**src/rtl/seq_adder_32_pkg.sv**
```systemverilog
// rtl/seq_adder_32_pkg.sv - shared types, constants and helpers for seq_adder_32
// Purpose: FSM state encoding, nibble width and counter-width helper shared by
//          the interface, the add slice and the top level.
package seq_adder_32_pkg;

  // Width of one add slice; the operand is consumed one slice per cycle.
  localparam int NIB_W = 4;

  // FSM state codes, kept as plain constants so older tools can use them too.
  localparam logic [1:0] IDLE = 2'd0;
  localparam logic [1:0] BUSY = 2'd1;
  localparam logic [1:0] DONE = 2'd2;

  typedef enum logic [1:0] {
    ST_IDLE = IDLE,
    ST_BUSY = BUSY,
    ST_DONE = DONE
  } state_e;

  // Bits needed to count the WIDTH/4 nibbles of an operand.
  function automatic int cnt_w(input int width);
    return (width / NIB_W > 1) ? $clog2(width / NIB_W) : 1;
  endfunction

endpackage

```
**src/rtl/seq_adder_32_if.sv**
```systemverilog
// rtl/seq_adder_32_if.sv - operand/result handshake bundle for seq_adder_32
// Purpose: groups the operand request channel and the result channel.
// Signals:
//   in_valid/in_ready  operand handshake (a, b, cin, and op when SEQ_ADDER_SUB_EN)
//   out_valid/out_ready result handshake (sum, cout, ovf)
// Modports: master = operand producer / result consumer, slave = the adder.
// Macro: SEQ_ADDER_SUB_EN adds the op signal (0 add, 1 subtract).
interface seq_adder_32_if #(
  parameter int WIDTH = 32
);
  logic             in_valid;
  logic             in_ready;
  logic [WIDTH-1:0] a;
  logic [WIDTH-1:0] b;
  logic             cin;
`ifdef SEQ_ADDER_SUB_EN
  logic             op;
`endif
  logic             out_valid;
  logic             out_ready;
  logic [WIDTH-1:0] sum;
  logic             cout;
  logic             ovf;

`ifdef SEQ_ADDER_SUB_EN
  modport master (
    output in_valid, a, b, cin, op, out_ready,
    input  in_ready, out_valid, sum, cout, ovf
  );
  modport slave (
    input  in_valid, a, b, cin, op, out_ready,
    output in_ready, out_valid, sum, cout, ovf
  );
`else
  modport master (
    output in_valid, a, b, cin, out_ready,
    input  in_ready, out_valid, sum, cout, ovf
  );
  modport slave (
    input  in_valid, a, b, cin, out_ready,
    output in_ready, out_valid, sum, cout, ovf
  );
`endif

endinterface

```
**src/rtl/seq_adder_32_cla_add_4bits.sv**
```systemverilog
// rtl/seq_adder_32_cla_add_4bits.sv - combinational 4-bit carry-lookahead add slice
// Purpose: adds two nibbles plus a carry-in with lookahead carries.
// Ports:
//   x, y  in  4  addend nibbles
//   c0    in  1  carry-in
//   s     out 4  nibble sum
//   c3    out 1  carry into bit 3 (for signed overflow)
//   c4    out 1  carry out of bit 3
//   gm,pm out 1  group generate / propagate
module cla_add_4bits (
  input  logic [3:0] x,
  input  logic [3:0] y,
  input  logic       c0,
  output logic [3:0] s,
  output logic       c3,
  output logic       c4,
  output logic       gm,
  output logic       pm
);
  logic [3:0] g;
  logic [3:0] p;
  logic       c1;
  logic       c2;

  // Inclusive-OR propagate is valid for carries; the sum still needs x^y.
  assign g = x & y;
  assign p = x | y;

  assign c1 = g[0] | (p[0] & c0);
  assign c2 = g[1] | (p[1] & g[0]) | (p[1] & p[0] & c0);
  assign c3 = g[2] | (p[2] & g[1]) | (p[2] & p[1] & g[0]) | (p[2] & p[1] & p[0] & c0);

  assign gm = g[3] | (p[3] & g[2]) | (p[3] & p[2] & g[1]) | (p[3] & p[2] & p[1] & g[0]);
  assign pm = &p;
  assign c4 = gm | (pm & c0);

  assign s = x ^ y ^ {c3, c2, c1, c0};

endmodule

```
**src/rtl/seq_adder_32.sv**
```systemverilog
// rtl/seq_adder_32.sv - iterative nibble-serial adder with valid/ready handshake
// Purpose: adds two WIDTH-bit operands one 4-bit nibble per cycle, LSB first,
//          reporting sum, unsigned carry-out and signed overflow.
// Ports:
//   clk    in  rising-edge clock
//   rst_n  in  asynchronous active-low reset
//   bus    seq_adder_32_if.slave (operand and result handshakes)
// Parameter: WIDTH, multiple of 4 and at least 8.
// Macro: SEQ_ADDER_SUB_EN enables op (1 = subtract: b inverted, carry-in forced 1).
module seq_adder_32
  import seq_adder_32_pkg::*;
#(
  parameter int WIDTH = 32
) (
  input  logic           clk,
  input  logic           rst_n,
  seq_adder_32_if.slave  bus
);
  localparam int NIB = WIDTH / NIB_W;
  localparam int CW  = cnt_w(WIDTH);
  localparam logic [CW-1:0] LAST = CW'(NIB - 1);

  logic [1:0]       state_q, state_d;
  logic [WIDTH-1:0] a_q, a_d;
  logic [WIDTH-1:0] b_q, b_d;
  logic [WIDTH-1:0] sum_q, sum_d;
  logic             carry_q, carry_d;
  logic [CW-1:0]    cnt_q, cnt_d;
  logic             cout_q, cout_d;
  logic             ovf_q, ovf_d;

  logic [WIDTH-1:0] b_eff;
  logic             cin_eff;

`ifdef SEQ_ADDER_SUB_EN
  assign b_eff   = bus.op ? ~bus.b : bus.b;
  assign cin_eff = bus.op | bus.cin;
`else
  assign b_eff   = bus.b;
  assign cin_eff = bus.cin;
`endif

  // Nibble mux feeding the single shared slice.
  logic [NIB_W-1:0] slice_x;
  logic [NIB_W-1:0] slice_y;
  logic [NIB_W-1:0] slice_s;
  logic             slice_c3;
  logic             slice_c4;
  logic             slice_gm;
  logic             slice_pm;

  assign slice_x = a_q[NIB_W*cnt_q +: NIB_W];
  assign slice_y = b_q[NIB_W*cnt_q +: NIB_W];

  cla_add_4bits u_slice (
    .x  (slice_x),
    .y  (slice_y),
    .c0 (carry_q),
    .s  (slice_s),
    .c3 (slice_c3),
    .c4 (slice_c4),
    .gm (slice_gm),
    .pm (slice_pm)
  );

  always_comb begin
    state_d = state_q;
    a_d     = a_q;
    b_d     = b_q;
    sum_d   = sum_q;
    carry_d = carry_q;
    cnt_d   = cnt_q;
    cout_d  = cout_q;
    ovf_d   = ovf_q;
    case (state_q)
      IDLE: begin
        if (bus.in_valid) begin
          a_d     = bus.a;
          b_d     = b_eff;
          carry_d = cin_eff;
          cnt_d   = '0;
          sum_d   = '0;
          state_d = BUSY;
        end
      end
      BUSY: begin
        sum_d[NIB_W*cnt_q +: NIB_W] = slice_s;
        // Group generate/propagate form of the slice carry-out.
        carry_d = slice_gm | (slice_pm & carry_q);
        cnt_d   = cnt_q + CW'(1);
        if (cnt_q == LAST) begin
          cout_d  = slice_c4;
          ovf_d   = slice_c3 ^ slice_c4;
          cnt_d   = '0;
          state_d = DONE;
        end
      end
      DONE: begin
        if (bus.out_ready) begin
          state_d = IDLE;
        end
      end
      default: state_d = IDLE;
    endcase
  end

  always_ff @(posedge clk or negedge rst_n) begin
    if (!rst_n) begin
      state_q <= IDLE;
      a_q     <= '0;
      b_q     <= '0;
      sum_q   <= '0;
      carry_q <= 1'b0;
      cnt_q   <= '0;
      cout_q  <= 1'b0;
      ovf_q   <= 1'b0;
    end else begin
      state_q <= state_d;
      a_q     <= a_d;
      b_q     <= b_d;
      sum_q   <= sum_d;
      carry_q <= carry_d;
      cnt_q   <= cnt_d;
      cout_q  <= cout_d;
      ovf_q   <= ovf_d;
    end
  end

  assign bus.in_ready  = (state_q == IDLE);
  assign bus.out_valid = (state_q == DONE);
  assign bus.sum       = sum_q;
  assign bus.cout      = cout_q;
  assign bus.ovf       = ovf_q;

endmodule

```
**src/flat_wrapper.sv**
```systemverilog
// flat-port wrapper written by rule: the top's interface ports become plain ports
module seq_adder_32_flat import seq_adder_32_pkg::*;
#(
  parameter int WIDTH = 32
)
  (clk, rst_n, bus_in_valid, bus_a, bus_b, bus_cin, bus_out_ready, bus_in_ready, bus_out_valid, bus_sum, bus_cout, bus_ovf);
  seq_adder_32_if #(.WIDTH(WIDTH)) bus_i ();
  input  logic clk;
  input  logic rst_n;
  input wire logic [$bits(bus_i.in_valid)-1:0] bus_in_valid;
  input wire logic [$bits(bus_i.a)-1:0] bus_a;
  input wire logic [$bits(bus_i.b)-1:0] bus_b;
  input wire logic [$bits(bus_i.cin)-1:0] bus_cin;
  input wire logic [$bits(bus_i.out_ready)-1:0] bus_out_ready;
  output wire logic [$bits(bus_i.in_ready)-1:0] bus_in_ready;
  output wire logic [$bits(bus_i.out_valid)-1:0] bus_out_valid;
  output wire logic [$bits(bus_i.sum)-1:0] bus_sum;
  output wire logic [$bits(bus_i.cout)-1:0] bus_cout;
  output wire logic [$bits(bus_i.ovf)-1:0] bus_ovf;
  assign bus_i.in_valid = bus_in_valid;
  assign bus_i.a = bus_a;
  assign bus_i.b = bus_b;
  assign bus_i.cin = bus_cin;
  assign bus_i.out_ready = bus_out_ready;
  assign bus_in_ready = bus_i.in_ready;
  assign bus_out_valid = bus_i.out_valid;
  assign bus_sum = bus_i.sum;
  assign bus_cout = bus_i.cout;
  assign bus_ovf = bus_i.ovf;
  seq_adder_32 #(.WIDTH(WIDTH)) u_core (.clk(clk), .rst_n(rst_n), .bus(bus_i));
endmodule
```
**config.mk**
```make
export PLATFORM = ihp-sg13g2
export DESIGN_NAME = seq_adder_32_flat
export DESIGN_NICKNAME = d
export VERILOG_FILES = /design/src/rtl/seq_adder_32_pkg.sv /design/src/rtl/seq_adder_32_if.sv /design/src/rtl/seq_adder_32_cla_add_4bits.sv /design/src/rtl/seq_adder_32.sv /design/src/flat_wrapper.sv
export SDC_FILE = /design/constraint.sdc
export NUM_CORES = 1
export LEC_CHECK = 0
export BUFFER_PORTS_ARGS = -buffer_cell sg13g2_buf_2
export CAP_MARGIN = 20
export CORE_MARGIN = 20
export CORE_UTILIZATION = 55
export DETAILED_ROUTE_END_ITERATION = 7
export GPL_TIMING_DRIVEN = 0
export PLACE_DENSITY_LB_ADDON = 0.1
export SYNTH_ARGS = -nofsm -noshare
export SYNTH_HDL_FRONTEND = slang
export SYNTH_SLANG_ARGS = --single-unit
```
**constraint.sdc**
```tcl
create_clock -name clk -period 2.05 [get_ports clk]
set_input_delay 0.1025 -clock clk [delete_from_list [all_inputs] [get_ports clk]]
set_output_delay 0.1025 -clock clk [all_outputs]
set_load 0.02 [all_outputs]
```
== After elaboration in Yosys (flattened, before gate mapping) ==
Cells that the tools add are included.

* Add/subtract/negate cells: 2
* Multiply operators: 0
* Divide/modulo/power cells: 0
* Order comparisons: 0
* Eq/ne operators: 6
* Shift-type cells: 4
* Mux-type cells: 12
* Bitwise logic cells: 30
* Reductions and logical operators: 7

{| class="wikitable"
|+ Operators by type and width
! kind !! count
|-
| case mux 32 bit (2 select lines) || 1
|-
| variable part select 32 x 6 -> 4 bit || 2
|-
| negation 5 -> 34 bit || 1
|-
| variable shift 4 x 34 -> 32 bit (first input constant) || 1
|-
| variable part select 4 x 34 -> 32 bit || 1
|-
| bitwise mux 32 bit || 1
|-
| two-way mux 32 bit || 1
|-
| bitwise AND 1 bit || 15
|-
| bitwise OR 1 bit || 10
|-
| bitwise XOR 4 bit || 2
|-
| two-way mux 2 bit || 3
|-
| two-way mux 3 bit || 2
|-
| case mux 2 bit (3 select lines) || 1
|-
| case mux 3 bit (2 select lines) || 1
|-
| AND reduction 2 bit || 3
|-
| bitwise AND 4 bit || 1
|-
| inequality test 2 bit (second input constant) || 2
|-
| bitwise OR 4 bit || 1
|-
| AND reduction 4 bit || 1
|-
| adder 3 x 1 -> 3 bit (second input constant) || 1
|-
| equality test 3 bit (second input constant) || 1
|-
| AND reduction 3 bit || 1
|-
| equality test 2 x 1 -> 1 bit (second input constant) || 1
|-
| equality test 2 bit (second input constant) || 1
|-
| other kinds (6) || 6
|}

* Register bits: 104
* Latch bits: 0
* Bits in writable memories: 0
* Bits in read-only memories: 0
* Output and inout bits: 36
* Logic and storage cells: 69
* Memories kept: 0

== Longest topological paths before layout ==
Gate-level depths: netlist (run 1).

* Depth after elaboration: 10
* Mapped depth: 11
* Depth with buffers taken out: 8

== Cells and area by module ==
From an unflattened synthesis (run 1), not the netlist that was laid out.

* Cells, all modules: 404
* Area total of the unflattened synthesis: 9518.2 sq um

{| class="wikitable"
|+ By module, submodules not included
! module !! instances !! cells each !! area an instance (sq um) !! sequential area each (sq um)
|-
| seq_adder_32 || 1 || 374 || 9208.1 || 5094.8
|-
| cla_add_4bits || 1 || 30 || 310.1 || 0.0
|}

== Worst setup path before layout (run 1) ==
Ideal clock, no wire load.

* Path kind: reg-to-reg
* From: reg u_core.cnt_q[1]
* To: reg u_core.sum_q[11] (netlist: u_core.bus.sum[11])
* Library setup time: 131 ps
* Data arrival time: 1446 ps
* Required time: 1919 ps
* Slack: 473 ps
* Cell stages (with the launch flop): 11
* Path buffers: 2
* Cells stage by stage: dfrbpq_1 -> buf_16 -> buf_16 -> mux4_1 -> mux2_2 -> a21o_1 -> o21ai_1 -> a221oi_1 -> a21oi_2 -> xnor2_1 -> o21ai_1

* Longest elaborated chain between the ends: 10
* Elaborated cells between the ends (all ways): 26
* Those cells by class: add/sub: 1; shift: 4; mux: 2; bitwise: 19

{| class="wikitable"
|+ Ends and longest elaborated chain
! item !! RTL line !! RTL
|-
| start: declaration || seq_adder_32.sv:28 || <nowiki>logic [CW-1:0] cnt_q, cnt_d;</nowiki>
|-
| start signal: assignment || seq_adder_32.sv:123 || <nowiki>cnt_q <= cnt_d;</nowiki>
|-
| variable part select 32 x 6 -> 4 bit (on tied branches) || seq_adder_32.sv:52, seq_adder_32.sv:53 ||
|-
| bitwise OR 4 bit or bitwise AND 4 bit (tied branches) || seq_adder_32_cla_add_4bits.sv:27, seq_adder_32_cla_add_4bits.sv:26 ||
|-
| bitwise AND 1 bit || seq_adder_32_cla_add_4bits.sv:31 || <nowiki>assign c3 = g[2] | (p[2] & g[1]) | (p[2] & p[1] & g[0]) | (p[2] & p[1] & p[0] & c0);</nowiki>
|-
| bitwise OR 1 bit or bitwise AND 1 bit (tied branches) (2 in series) || seq_adder_32_cla_add_4bits.sv:31 ||
|-
| bitwise OR 1 bit || seq_adder_32_cla_add_4bits.sv:31 ||
|-
| bitwise XOR 4 bit || seq_adder_32_cla_add_4bits.sv:37 || <nowiki>assign s = x ^ y ^ {c3, c2, c1, c0};</nowiki>
|-
| variable part select 4 x 34 -> 32 bit || seq_adder_32.sv:87 || <nowiki>sum_d[NIB_W*cnt_q +: NIB_W] = slice_s;</nowiki>
|-
| bitwise mux 32 bit (*) || seq_adder_32.sv:87 ||
|-
| case mux 32 bit (2 select lines) (*) || seq_adder_32.sv:75 || <nowiki>case (state_q)</nowiki>
|-
| end signal: assignment || seq_adder_32.sv:121 || <nowiki>sum_q <= sum_d;</nowiki>
|-
| end: declaration || seq_adder_32.sv:26 || <nowiki>logic [WIDTH-1:0] sum_q, sum_d;</nowiki>
|}

Mark *: on every way between the ends. The rest lies on a longest branch, timed or not.
A chain may end at the register's enable or synchronous reset.

== Worst setup path after layout (run 1) ==
* From: reg u_core.cnt_q[1]
* To: reg u_core.sum_q[23] (netlist: u_core.bus.sum[23])

The elaborated chain is that of the path after synthesis.

==> results.ini, run 1 <==
[power_and_ir_drop]
power.internal_mw = 6.901
ir_worst_vdd_mv = 20.01
clock_power_share_pct = 11.2
comb_power_share_pct = 43.9
switching_share_pct = 29.32
p_switching_mw = 2.863
power.total_mw = 9.764
leakage_nw = 331.9
power_per_cell_area_nw_per_um2 = 836.4
pwr-share-seq_pct = 45.0

[clocking]
clock-root-buffer = buf_4
htreeDepth = 4
clock_latency_ns = 0.34
tritoncts = done
clock_tree.buffer_depth = 2
sink_count_of_the_clock_tree = 104
cts_buffers = 17
clk_transition_reported_paths_ns = 0.04

[worst_setup_path]
critical_path_buf_inv_count = 7
crit_family = buffers and inverters
crit_path_cell_trace = buf_16 > buf_16 > buf_4 > buf_16 > buf_2 > mux4_1 > mux2_2 > inv_1 > a221oi_1 > a21oi_2 > xnor2_1 > buf_8 > o21ai_1
crit_required_ns = 2.25
category_of_the_worst_setup_path_capture_point = flip-flop
cpMaxStageDelayCell = mux4_1
cp-start-kind = flip-flop
most_common_cell_on_crit_path = buf_16
path_max_fanout = 8
timing_worst_setup_path_type = reg2reg
crit_path_max_incr_delay_ns = 0.28
arrival_ns = 2.15

[routing]
routed-wl-metal4_um = 517
via_count = 3746
drt-metal2-wl_um = 10430
drt_drc_violations_left = 0
metal3_length_um = 7736
ant_nets = 0
avgViaCountPerCell = 6.101
drtPass1Iterations = 4
routed_wl_um = 18740
drt-initial-drc-count = 174
wire_length_per_cell_after_detailed_routing_um = 30.52

[layout]
layout-drive-gt1-share_pct = 26.06
flow.area_growth_from_synthesis_pct = 31.87
fillCellCount = 606
n_antenna_cell = 0
fin_nets = 677
layout.core_utilization_pct = 76.45

[timing]
grt_setup_unrepaired = no
max_slew.worst_pin.slew_ns = 0.4088
fin_skew_ns = 0.003418
period_minus_slack_ns = 1.952
final_max_slew_viol_count = 0
max_freq_mhz = 512.4
maxSlewHeadroom_pct = 83.69
timing_hold_violations_final = 0
finalSetupViolations = 0
final.hold.worst_slack_ns = 0.1144
pins_over_their_fanout_limit = 1
layout_worst_path_cycle_share_pct = 95.21

[die]
floorplan.die_area_um2 = 27840
start_util_pct = 57.97
floorplan.die.width_um = 166.9
tapCellCount = 0
row_count = 32
fp.coreArea_um2 = 15270
fp.dieH_um = 166.9
num_io_pins = 105

[placed_design]
dp.final_hpwl_um = 13830
gp_routability_congestion = 0.5491
placement.io_buffers = 104

[run]
drv_cap = 0

[synth]
synth.cells.most_frequent = 104 x dfrbpq_1, 65 x mux2_1, 42 x o21ai_1, 36 x nand3_1, 15 x buf_1
most_repeated_cell_in_the_gate_level_netlist_after_synthesis = dfrbpq_1
synthesis.yosys.warnings = 1
postSynthNetCount = 447
post_synth.cell_area_avg_um2 = 23.42
synth.area.top_cells = dfrbpq_1 58%, mux2_1 13%, mux4_1 5.2%, o21ai_1 4.3%, nand3_1 3.7%
post_synth_inst_count = 378
synth_top_area_share_pct = 57.55
synth.yosys.seq_area_share_pct = 57.55
synth_flop_cell = dfrbpq_1
post_synth_num_cell_types = 29
synth_top_area_cell = dfrbpq_1
postSynthRegisterBits = 104
mappedNetlistArea_um2 = 8852

[grt]
grt-ovfl-total = 0
wire_length_of_the_first_global_routing_pass_um = 29170
grt_antenna_before_repair = 0
grt_start_max_net_pins = 17
first_global_vias = 3980
grt_util_all_layers_pct = 9.263

[outcome]
violations = max-fanout violations
run_status = finished with violations

[worst_hold_path]
hold_path.class = in2reg

## registers in the layout (all words and copies together) (netlist names)
name and flops:
u_core.state_q 2, u_core.a_q 32, u_core.bus.cout 1, u_core.bus.ovf 1, u_core.carry_q 1, u_core.cnt_q 3
u_core.b_q 32, u_core.bus.sum 32
## tightest hold or removal path: cells and delay by family
kind,cells,cell delay (ns)
and+or+nand+nor,1,0.07
AOI/OAI and AO/OA,1,0.14
buffers and inverters,1,0.07
## layout make-up
| type | count | area, um^2 | share of cell area (%) |
|---|---|---|---|
| timing repair buffer | 211 | 2386 | 20.44 |
| inverter | 7 | 38.10 | 0.3264 |
| sequential | 104 | 5095 | 43.64 |
| clock buffer | 17 | 391.9 | 3.357 |
| buffer | 30 | 464.5 | 3.979 |
| multi-input combinational | 237 | 3255 | 27.88 |
| clock inverter | 8 | 43.55 | 0.3730 |
## logic make-up (layout without fill, tap and decap cells)
logic type	count (synthesis)	count (layout)	share of synthesized area, %
flops	104	104	57.55
mux	88	88	20.97
simple gates	83	83	8.219
compound gates	57	57	6.107
buf+inv	37	273	5.677
xor+xnor	9	9	1.476
## path summary, 6_finish.rpt
path / from / slack, ns / end / cells past startpoint
worst min register to register: u_core.bus.sum[9] / 0.29 / u_core.bus.sum[9] / 2
min in group asynchronous: rst_n / 0.14 / u_core.bus.sum[30] / 2
worst max-delay path: u_core.cnt_q[1] / 0.1 / u_core.bus.sum[23] / 13
worst min-delay path: bus_in_valid / 0.11 / u_core.state_q[0] / 3
max in group asynchronous: rst_n / 1.07 / u_core.a_q[18] / 5
worst max register to register: u_core.cnt_q[1] / 0.1 / u_core.bus.sum[23] / 13
## placed cells by master, fill, tap and decap left out, types with 12 or more instances in the layout
cell type,n
buf_1,48
mux2_1,65
dfrbpq_1,104
nand3_1,36
dlygate4sd3_1,65
buf_8,24
inv_1,15
buf_2,107
nand2_1,12
o21ai_1,42
mux4_1,12
nor2_1,12
## power by group through the flow
| stage | Clock, mW | Combinational, mW | Sequential (mW) |
|---|---|---|---|
| floorplan | 0 | 2.51 | 4.44 |
| global placement | 0 | 3.43 | 4.39 |
| detailed placement | 0 | 3.57 | 4.41 |
| CTS | 1.11 | 4.24 | 4.40 |
| global route | 1.17 | 4.63 | 4.47 |
| finish | 1.09 | 4.28 | 4.39 |
## metal layers
metal	GRT usage, %	vias to the layer above	part of all wire (%)
Metal2	24.54	1733	56
Metal5	0	-	0.32
Metal3	13.77	83	41
Metal1	-	1925	-
Metal4	0	5	2.8
## what timing repair did
action,in CTS,in global routing
pin swaps,3,0
setup buffers,3,2
gates cloned,0,0
endpoints found under the setup margin,30,9
gates resized for setup,5,2
hold buffers,65,0
hold endpoints to repair,65,0
## through the flow
stage               std cells  TNS, ns  cell area [um^2]  setup WS, ns
global placement          482        0              9796        0.1389
global route              614        0             11670      0.006959
CTS                       612        0             11640       0.04836
finish                    614        0             11670       0.09821
detailed placement        519   -8.429             10060       -0.4961
floorplan                 378        0              8852        0.4727
No activity file was read; power rests on OpenSTA's default activity.
==> inputs of run 2 (changes only) <==
--- a/config.mk
+++ b/config.mk
@@ -7,6 +7,7 @@
 export LEC_CHECK = 0
 export BUFFER_PORTS_ARGS = -buffer_cell sg13g2_buf_2
 export CAP_MARGIN = 20
+export CORE_ASPECT_RATIO = 0.5
 export CORE_MARGIN = 20
 export CORE_UTILIZATION = 55
 export DETAILED_ROUTE_END_ITERATION = 7
==> run 2 against run 1 <==
- the flow still finishes with violations (max-fanout violations)
- worst setup slack worse by 0.050 ns
- critical path depth is the same
- cell area grew 2.5%
- core utilization rose by 0.45 points
- global-route usage fell by 0.76 points
- critical endpoint is now u_core.bus.sum[19]
- sequential share of layout area down 1.1 points
- sequential cell count is the same
- non-clock buffer count shrank 3
- register-to-register slack worse by 0.05 ns
- via count is 5.1% lower
- worst hold slack got worse by 0.11 ns
- count of clock-buffer cells in the layout is the same
==> results.ini, run 2 (same netlist as run 1, synthesis figures left out) <==
[outcome]
run_status = finished with violations
violations = max-fanout violations

[worst_setup_path]
path_max_fanout = 8  ; unchanged
cp-startpoint = u_core.cnt_q[1]
worstRegToRegCells = 13  ; unchanged
endpoint = u_core.bus.sum[19]
r2r_setup_slack_ns = 0.05  ; -0.05 ns
category_of_the_worst_setup_path_capture_point = flip-flop
arrival_ns = 2.17  ; +0.02 ns
timing_worst_setup_path_type = reg2reg
cp-start-kind = flip-flop
crit_required_ns = 2.21  ; -0.04 ns
reg2reg_to = u_core.bus.sum[19]
r2r-start = u_core.cnt_q[1]

[routing]
ant_nets = 0  ; unchanged
via_count = 3556  ; -5.1%
routed-wl-metal4_um = 160  ; -69%
metal3_length_um = 8440  ; +9.1%
wire_length_per_cell_after_detailed_routing_um = 29.75  ; -2.5%
drtPass1Iterations = 4  ; unchanged
routed_wl_um = 18180  ; -3.0%
drt-initial-drc-count = 93  ; -47%
drt-metal2-wl_um = 9576  ; -8.2%
avgViaCountPerCell = 5.820  ; -4.6%
drt_drc_violations_left = 0  ; unchanged

[clocking]
clock-root-buffer = buf_8
htreeDepth = 4  ; unchanged
sink_count_of_the_clock_tree = 104  ; unchanged
cts_buffers = 17  ; unchanged
clock_latency_ns = 0.30  ; -0.04 ns
tritoncts = done
clock_tree.buffer_depth = 2  ; unchanged
clk_transition_reported_paths_ns = 0.03  ; about the same

[layout]
layout.cells.most_common_list = 108 x buf_2, 104 x dfrbpq_1, 65 x mux2_1
flow.area_growth_from_synthesis_pct = 35.21
fin_nets = 674  ; -0.44%
n_antenna_cell = 0  ; unchanged
layout.cells.most_common = buf_2
layout.core_utilization_pct = 76.90  ; +0.45 points
layout-drive-gt1-share_pct = 26.02  ; -0.036 points

[timing]
maxSlewHeadroom_pct = 82.39  ; -1.3 points
setup_total_negative_slack_ns = 0  ; unchanged
layout_worst_path_cycle_share_pct = 97.67  ; +2.5 points
period_minus_slack_ns = 2.002  ; +0.05042 ns
final_max_slew_viol_count = 0  ; unchanged
pins_over_their_fanout_limit = 1  ; unchanged
finalSetupViolations = 0  ; unchanged
fin_skew_ns = 0.003940  ; +0.0005221 ns
max_freq_mhz = 499.4  ; -2.5%
timing_hold_violations_final = 0  ; unchanged
max_slew.worst_pin.slew_ns = 0.4416  ; +0.03274 ns

[grt]
first_global_vias = 3915  ; -1.6%
wire_length_of_the_first_global_routing_pass_um = 27680  ; -5.1%
grt_start_max_net_pins = 17  ; unchanged
grt_util_all_layers_pct = 8.501  ; -0.76 points
grt-ovfl-total = 0  ; unchanged
grt_antenna_before_repair = 0  ; unchanged

[die]
num_io_pins = 105  ; unchanged
fp.coreArea_um2 = 15570  ; +1.9%
floorplan.die.width_um = 219.4  ; +31%
row_count = 23  ; -28%
start_util_pct = 56.87  ; -1.1 points
tapCellCount = 0  ; unchanged
fp.dieH_um = 129.7  ; -22%
floorplan.die_area_um2 = 28460  ; +2.2%

[worst_hold_path]
hold_path.class = in2reg

[placed_design]
placement.io_buffers = 104  ; unchanged
dp.final_hpwl_um = 13350  ; -3.4%
gp_routability_congestion = 0.5154  ; -6.1%

[run]
drv_cap = 0  ; unchanged

## run 2: timing repair
item / in CTS / in global routing
resized for setup: 6 / 0
pin swaps: 2 / 1
hold buffers: 60 / 2
setup buffers: 2 / 3
endpoints found under the setup margin: 31 / 12
hold endpoints to repair: 60 / 2
## run 2: routing by layer
metal	vias up	global-route usage, %	part of all wire [%]
Metal5	-	0	0
Metal4	0	0	0.88
Metal3	26	14.36	46
Metal2	1623	20.25	53
Metal1	1907	-	-
## run 2: worst min path at each step
stage / cells past startpoint / endpoint / slack [ns] / from
6_report: 2 / u_core.b_q[8] / 0.008 / bus_b[8]
5_1_grt: 2 / u_core.b_q[8] / 0.003 / bus_b[8]
4_1_cts: 2 / u_core.b_q[8] / 0.0002 / bus_b[8]
3_5_place_dp: 2 / u_core.bus.sum[3] / 0.28 / u_core.bus.sum[3]
3_3_place_gp: 2 / u_core.bus.ovf / 0.27 / u_core.bus.ovf
2_1_floorplan: 0 / u_core.a_q[0] / 0.20 / rst_n
## run 2: area by class of cell
type                       count  area (um^2)
sequential                   104         5095
fill                         588         3596
multi-input combinational    237         3255
timing repair buffer         208         2324
clock buffer                  17        749.3
buffer                        30        464.5
clock inverter                 8        43.55
inverter                       7        38.10
## run 2: through the flow
step	setup WS, ns	cells	cell area, um^2	hold slack (ns)
final	0.04779	611	11970	0.008274
after global routing	-0.01477	611	11970	0.003414
after CTS	0.06329	606	11900	0.0001608
after global placement	0.1014	482	9796	0.2745
after floorplan	0.4727	378	8852	0.1995
after detailed placement	-0.4858	519	10060	0.2788
## run 2: critical path, stage by stage, from the launching register on
cell      delay [ns]
dfrbpq_1        0.22
buf_16          0.10
buf_16          0.07
buf_4           0.14
buf_16          0.10
buf_2           0.14
mux4_1          0.29
mux2_2          0.16
inv_1           0.05
a221oi_1        0.09
a21oi_2         0.17
xnor2_1         0.13
buf_8           0.11
o21ai_1         0.10
Power of run 2 is left out: the tool's default activity adds up to more than one toggle a clock period on the data nets, which glitch-free logic cannot reach.
==> inputs of run 3 (changes only) <==
==> constraint.sdc (replaced) <==
create_clock -name clk -period 2.05 [get_ports clk]
set_input_delay 0.205 -clock clk [delete_from_list [all_inputs] [get_ports clk]]
set_output_delay 0.205 -clock clk [all_outputs]
set_load 0.02 [all_outputs]
==> run 3 against run 2 <==
- the flow still finishes with violations (max-fanout violations)
- sequential share of layout area up 3.9 points
- worst setup slack better by 0.0062 ns
- global-route usage down 0.46 points
- via count down 7.6%
- die area unchanged
- first-iteration DRC count up 9.7%
- maximum frequency up 0.31%
- highest routed layer unchanged
==> results.ini, run 3 (same netlist as run 1, synthesis figures left out) <==
[outcome]
run_status = finished with violations
violations = max-fanout violations

[worst_setup_path]
crit_required_ns = 2.22  ; about the same
cp-start-kind = flip-flop
timing_worst_setup_path_type = reg2reg
crit_path_max_incr_delay_ns = 0.29  ; about the same
critical_path_buf_inv_count = 7  ; unchanged
most_common_cell_on_crit_path = buf_16
arrival_ns = 2.16  ; about the same
crit_path_cell_trace = buf_16 > buf_16 > buf_4 > buf_16 > buf_2 > mux4_1 > mux2_2 > inv_1 > a221oi_1 > a21oi_2 > xnor2_1 > buf_8 > o21ai_1
path_max_fanout = 8  ; unchanged
crit_family = buffers and inverters
category_of_the_worst_setup_path_capture_point = flip-flop
cpMaxStageDelayCell = mux4_1

[layout]
layout.cells.most_common = buf_2
layout-drive-gt1-share_pct = 28.96  ; +2.9 points
fin_nets = 612  ; -9.2%
fillCellCount = 668  ; +14%
multi_input_comb_area_um2 = 3255  ; unchanged
flow.area_growth_from_synthesis_pct = 23.78
layout.cells.most_common_list = 108 x buf_2, 104 x dfrbpq_1, 65 x mux2_1
register_area_um2 = 5095  ; unchanged
layout.cells.non_filler = 549  ; -10%
n_antenna_cell = 0  ; unchanged

[die]
floorplan.die.width_um = 219.4  ; unchanged
start_util_pct = 56.87  ; unchanged
tapCellCount = 0  ; unchanged
row_count = 23  ; unchanged
num_io_pins = 105  ; unchanged
floorplan.die_area_um2 = 28460  ; unchanged
fp.coreArea_um2 = 15570  ; unchanged
fp.dieH_um = 129.7  ; unchanged

[grt]
grt_start_max_net_pins = 17  ; unchanged
grt_util_all_layers_pct = 8.043  ; -0.46 points
wire_length_of_the_first_global_routing_pass_um = 25730  ; -7.0%
grt_antenna_before_repair = 0  ; unchanged
grt_use_metal3_pct = 14.00  ; -0.36 points
first_global_vias = 3607  ; -7.9%
grt_util_metal4_pct = 0  ; unchanged
globalRoute.busiestLayer = Metal2
gr-usage-metal2_pct = 18.64  ; -1.6 points
grt-ovfl-total = 0  ; unchanged

[clocking]
clock_latency_ns = 0.30  ; about the same
sink_count_of_the_clock_tree = 104  ; unchanged
htreeDepth = 4  ; unchanged
clock_tree.buffer_depth = 2  ; unchanged
tritoncts = done
cts_buffers = 17  ; unchanged
clk_transition_reported_paths_ns = 0.03  ; about the same
clock-root-buffer = buf_8

[routing]
drt-metal2-wl_um = 8673  ; -9.4%
wire_length_per_cell_after_detailed_routing_um = 31.22  ; +5.0%
drtPass1Iterations = 4  ; unchanged
routed-wl-metal4_um = 308  ; +93%
metal3_length_um = 8158  ; -3.3%
ant_nets = 0  ; unchanged
routed_wl_um = 17140  ; -5.7%
via_count = 3285  ; -7.6%
drt_drc_violations_left = 0  ; unchanged
drt-initial-drc-count = 102  ; +9.7%
avgViaCountPerCell = 5.984  ; +2.8%

[timing]
finalSetupViolations = 0  ; unchanged
fin_skew_ns = 0.004877  ; +0.0009370 ns
setup_slack_ns = 0.05399  ; +0.006193 ns
max_freq_mhz = 501.0  ; +0.31%
period_minus_slack_ns = 1.996  ; -0.006193 ns
final_max_slew_viol_count = 0  ; unchanged
pins_over_their_fanout_limit = 1  ; unchanged
max_slew.worst_pin.slew_ns = 0.4381  ; -0.003457 ns
layout_worst_path_cycle_share_pct = 97.37  ; -0.30 points
timing_hold_violations_final = 0  ; unchanged
final.hold.worst_slack_ns = 0.09791  ; +0.08964 ns
maxSlewHeadroom_pct = 82.53  ; +0.14 points

[placed_design]
gp_routability_congestion = 0.5154  ; unchanged
dp.final_hpwl_um = 13350  ; unchanged
placement.io_buffers = 104  ; unchanged
placed_cells_incl_taps = 519  ; unchanged
dpl_worst_slack_ns = -0.4858  ; unchanged

[run]
drv_cap = 0  ; unchanged

[worst_hold_path]
hold_path.class = in2reg

## run 3: metrics by stage
step / cell area (um^2) / utilization, % / TNS [ns]
2_1_floorplan: 8852 / - / 0
3_3_place_gp: 9796 / 62.93 / 0
3_5_place_dp: 10060 / 64.66 / -8.414
4_1_cts: 10920 / 70.15 / 0
5_1_grt: 10960 / 70.39 / -0.1105
6_report: 10960 / 70.39 / 0
## run 3: final cells by class
class                   count  area share [%]
flip-flops and latches    104           46.50
clock inverters             8          0.3974
inverters                   7          0.3477
repair buffers            146           11.97
multi-input cells         237           29.71
plain buffers              30           4.239
clock buffers              17           6.839
## run 3: metal layers
layer | vias up | part of all wire, %
Metal5 | - | 0
Metal1 | 1783 | -
Metal3 | 41 | 48
Metal4 | 0 | 1.8
Metal2 | 1461 | 51
## run 3: final timing paths
kind	slack [ns]	from	cells past startpoint	end
worst max-delay path	0.05	u_core.cnt_q[1]	13	u_core.bus.sum[19]
worst min-delay path	0.1	bus_b[21]	2	u_core.b_q[21]
worst max register to register	0.05	u_core.cnt_q[1]	13	u_core.bus.sum[19]
worst min register to register	0.29	u_core.bus.sum[27]	2	u_core.bus.sum[27]
max in group asynchronous	1.23	rst_n	4	u_core.bus.sum[12]
min in group asynchronous	0.26	rst_n	2	u_core.state_q[1]
## run 3: timing repair
item                                    in CTS  in global routing
setup buffers                                2                  3
endpoints found under the setup margin      31                 12
resized for setup                            6                  0
pin swaps                                    2                  1
hold buffers                                 0                  0
Power of run 3 is left out for the same reason.
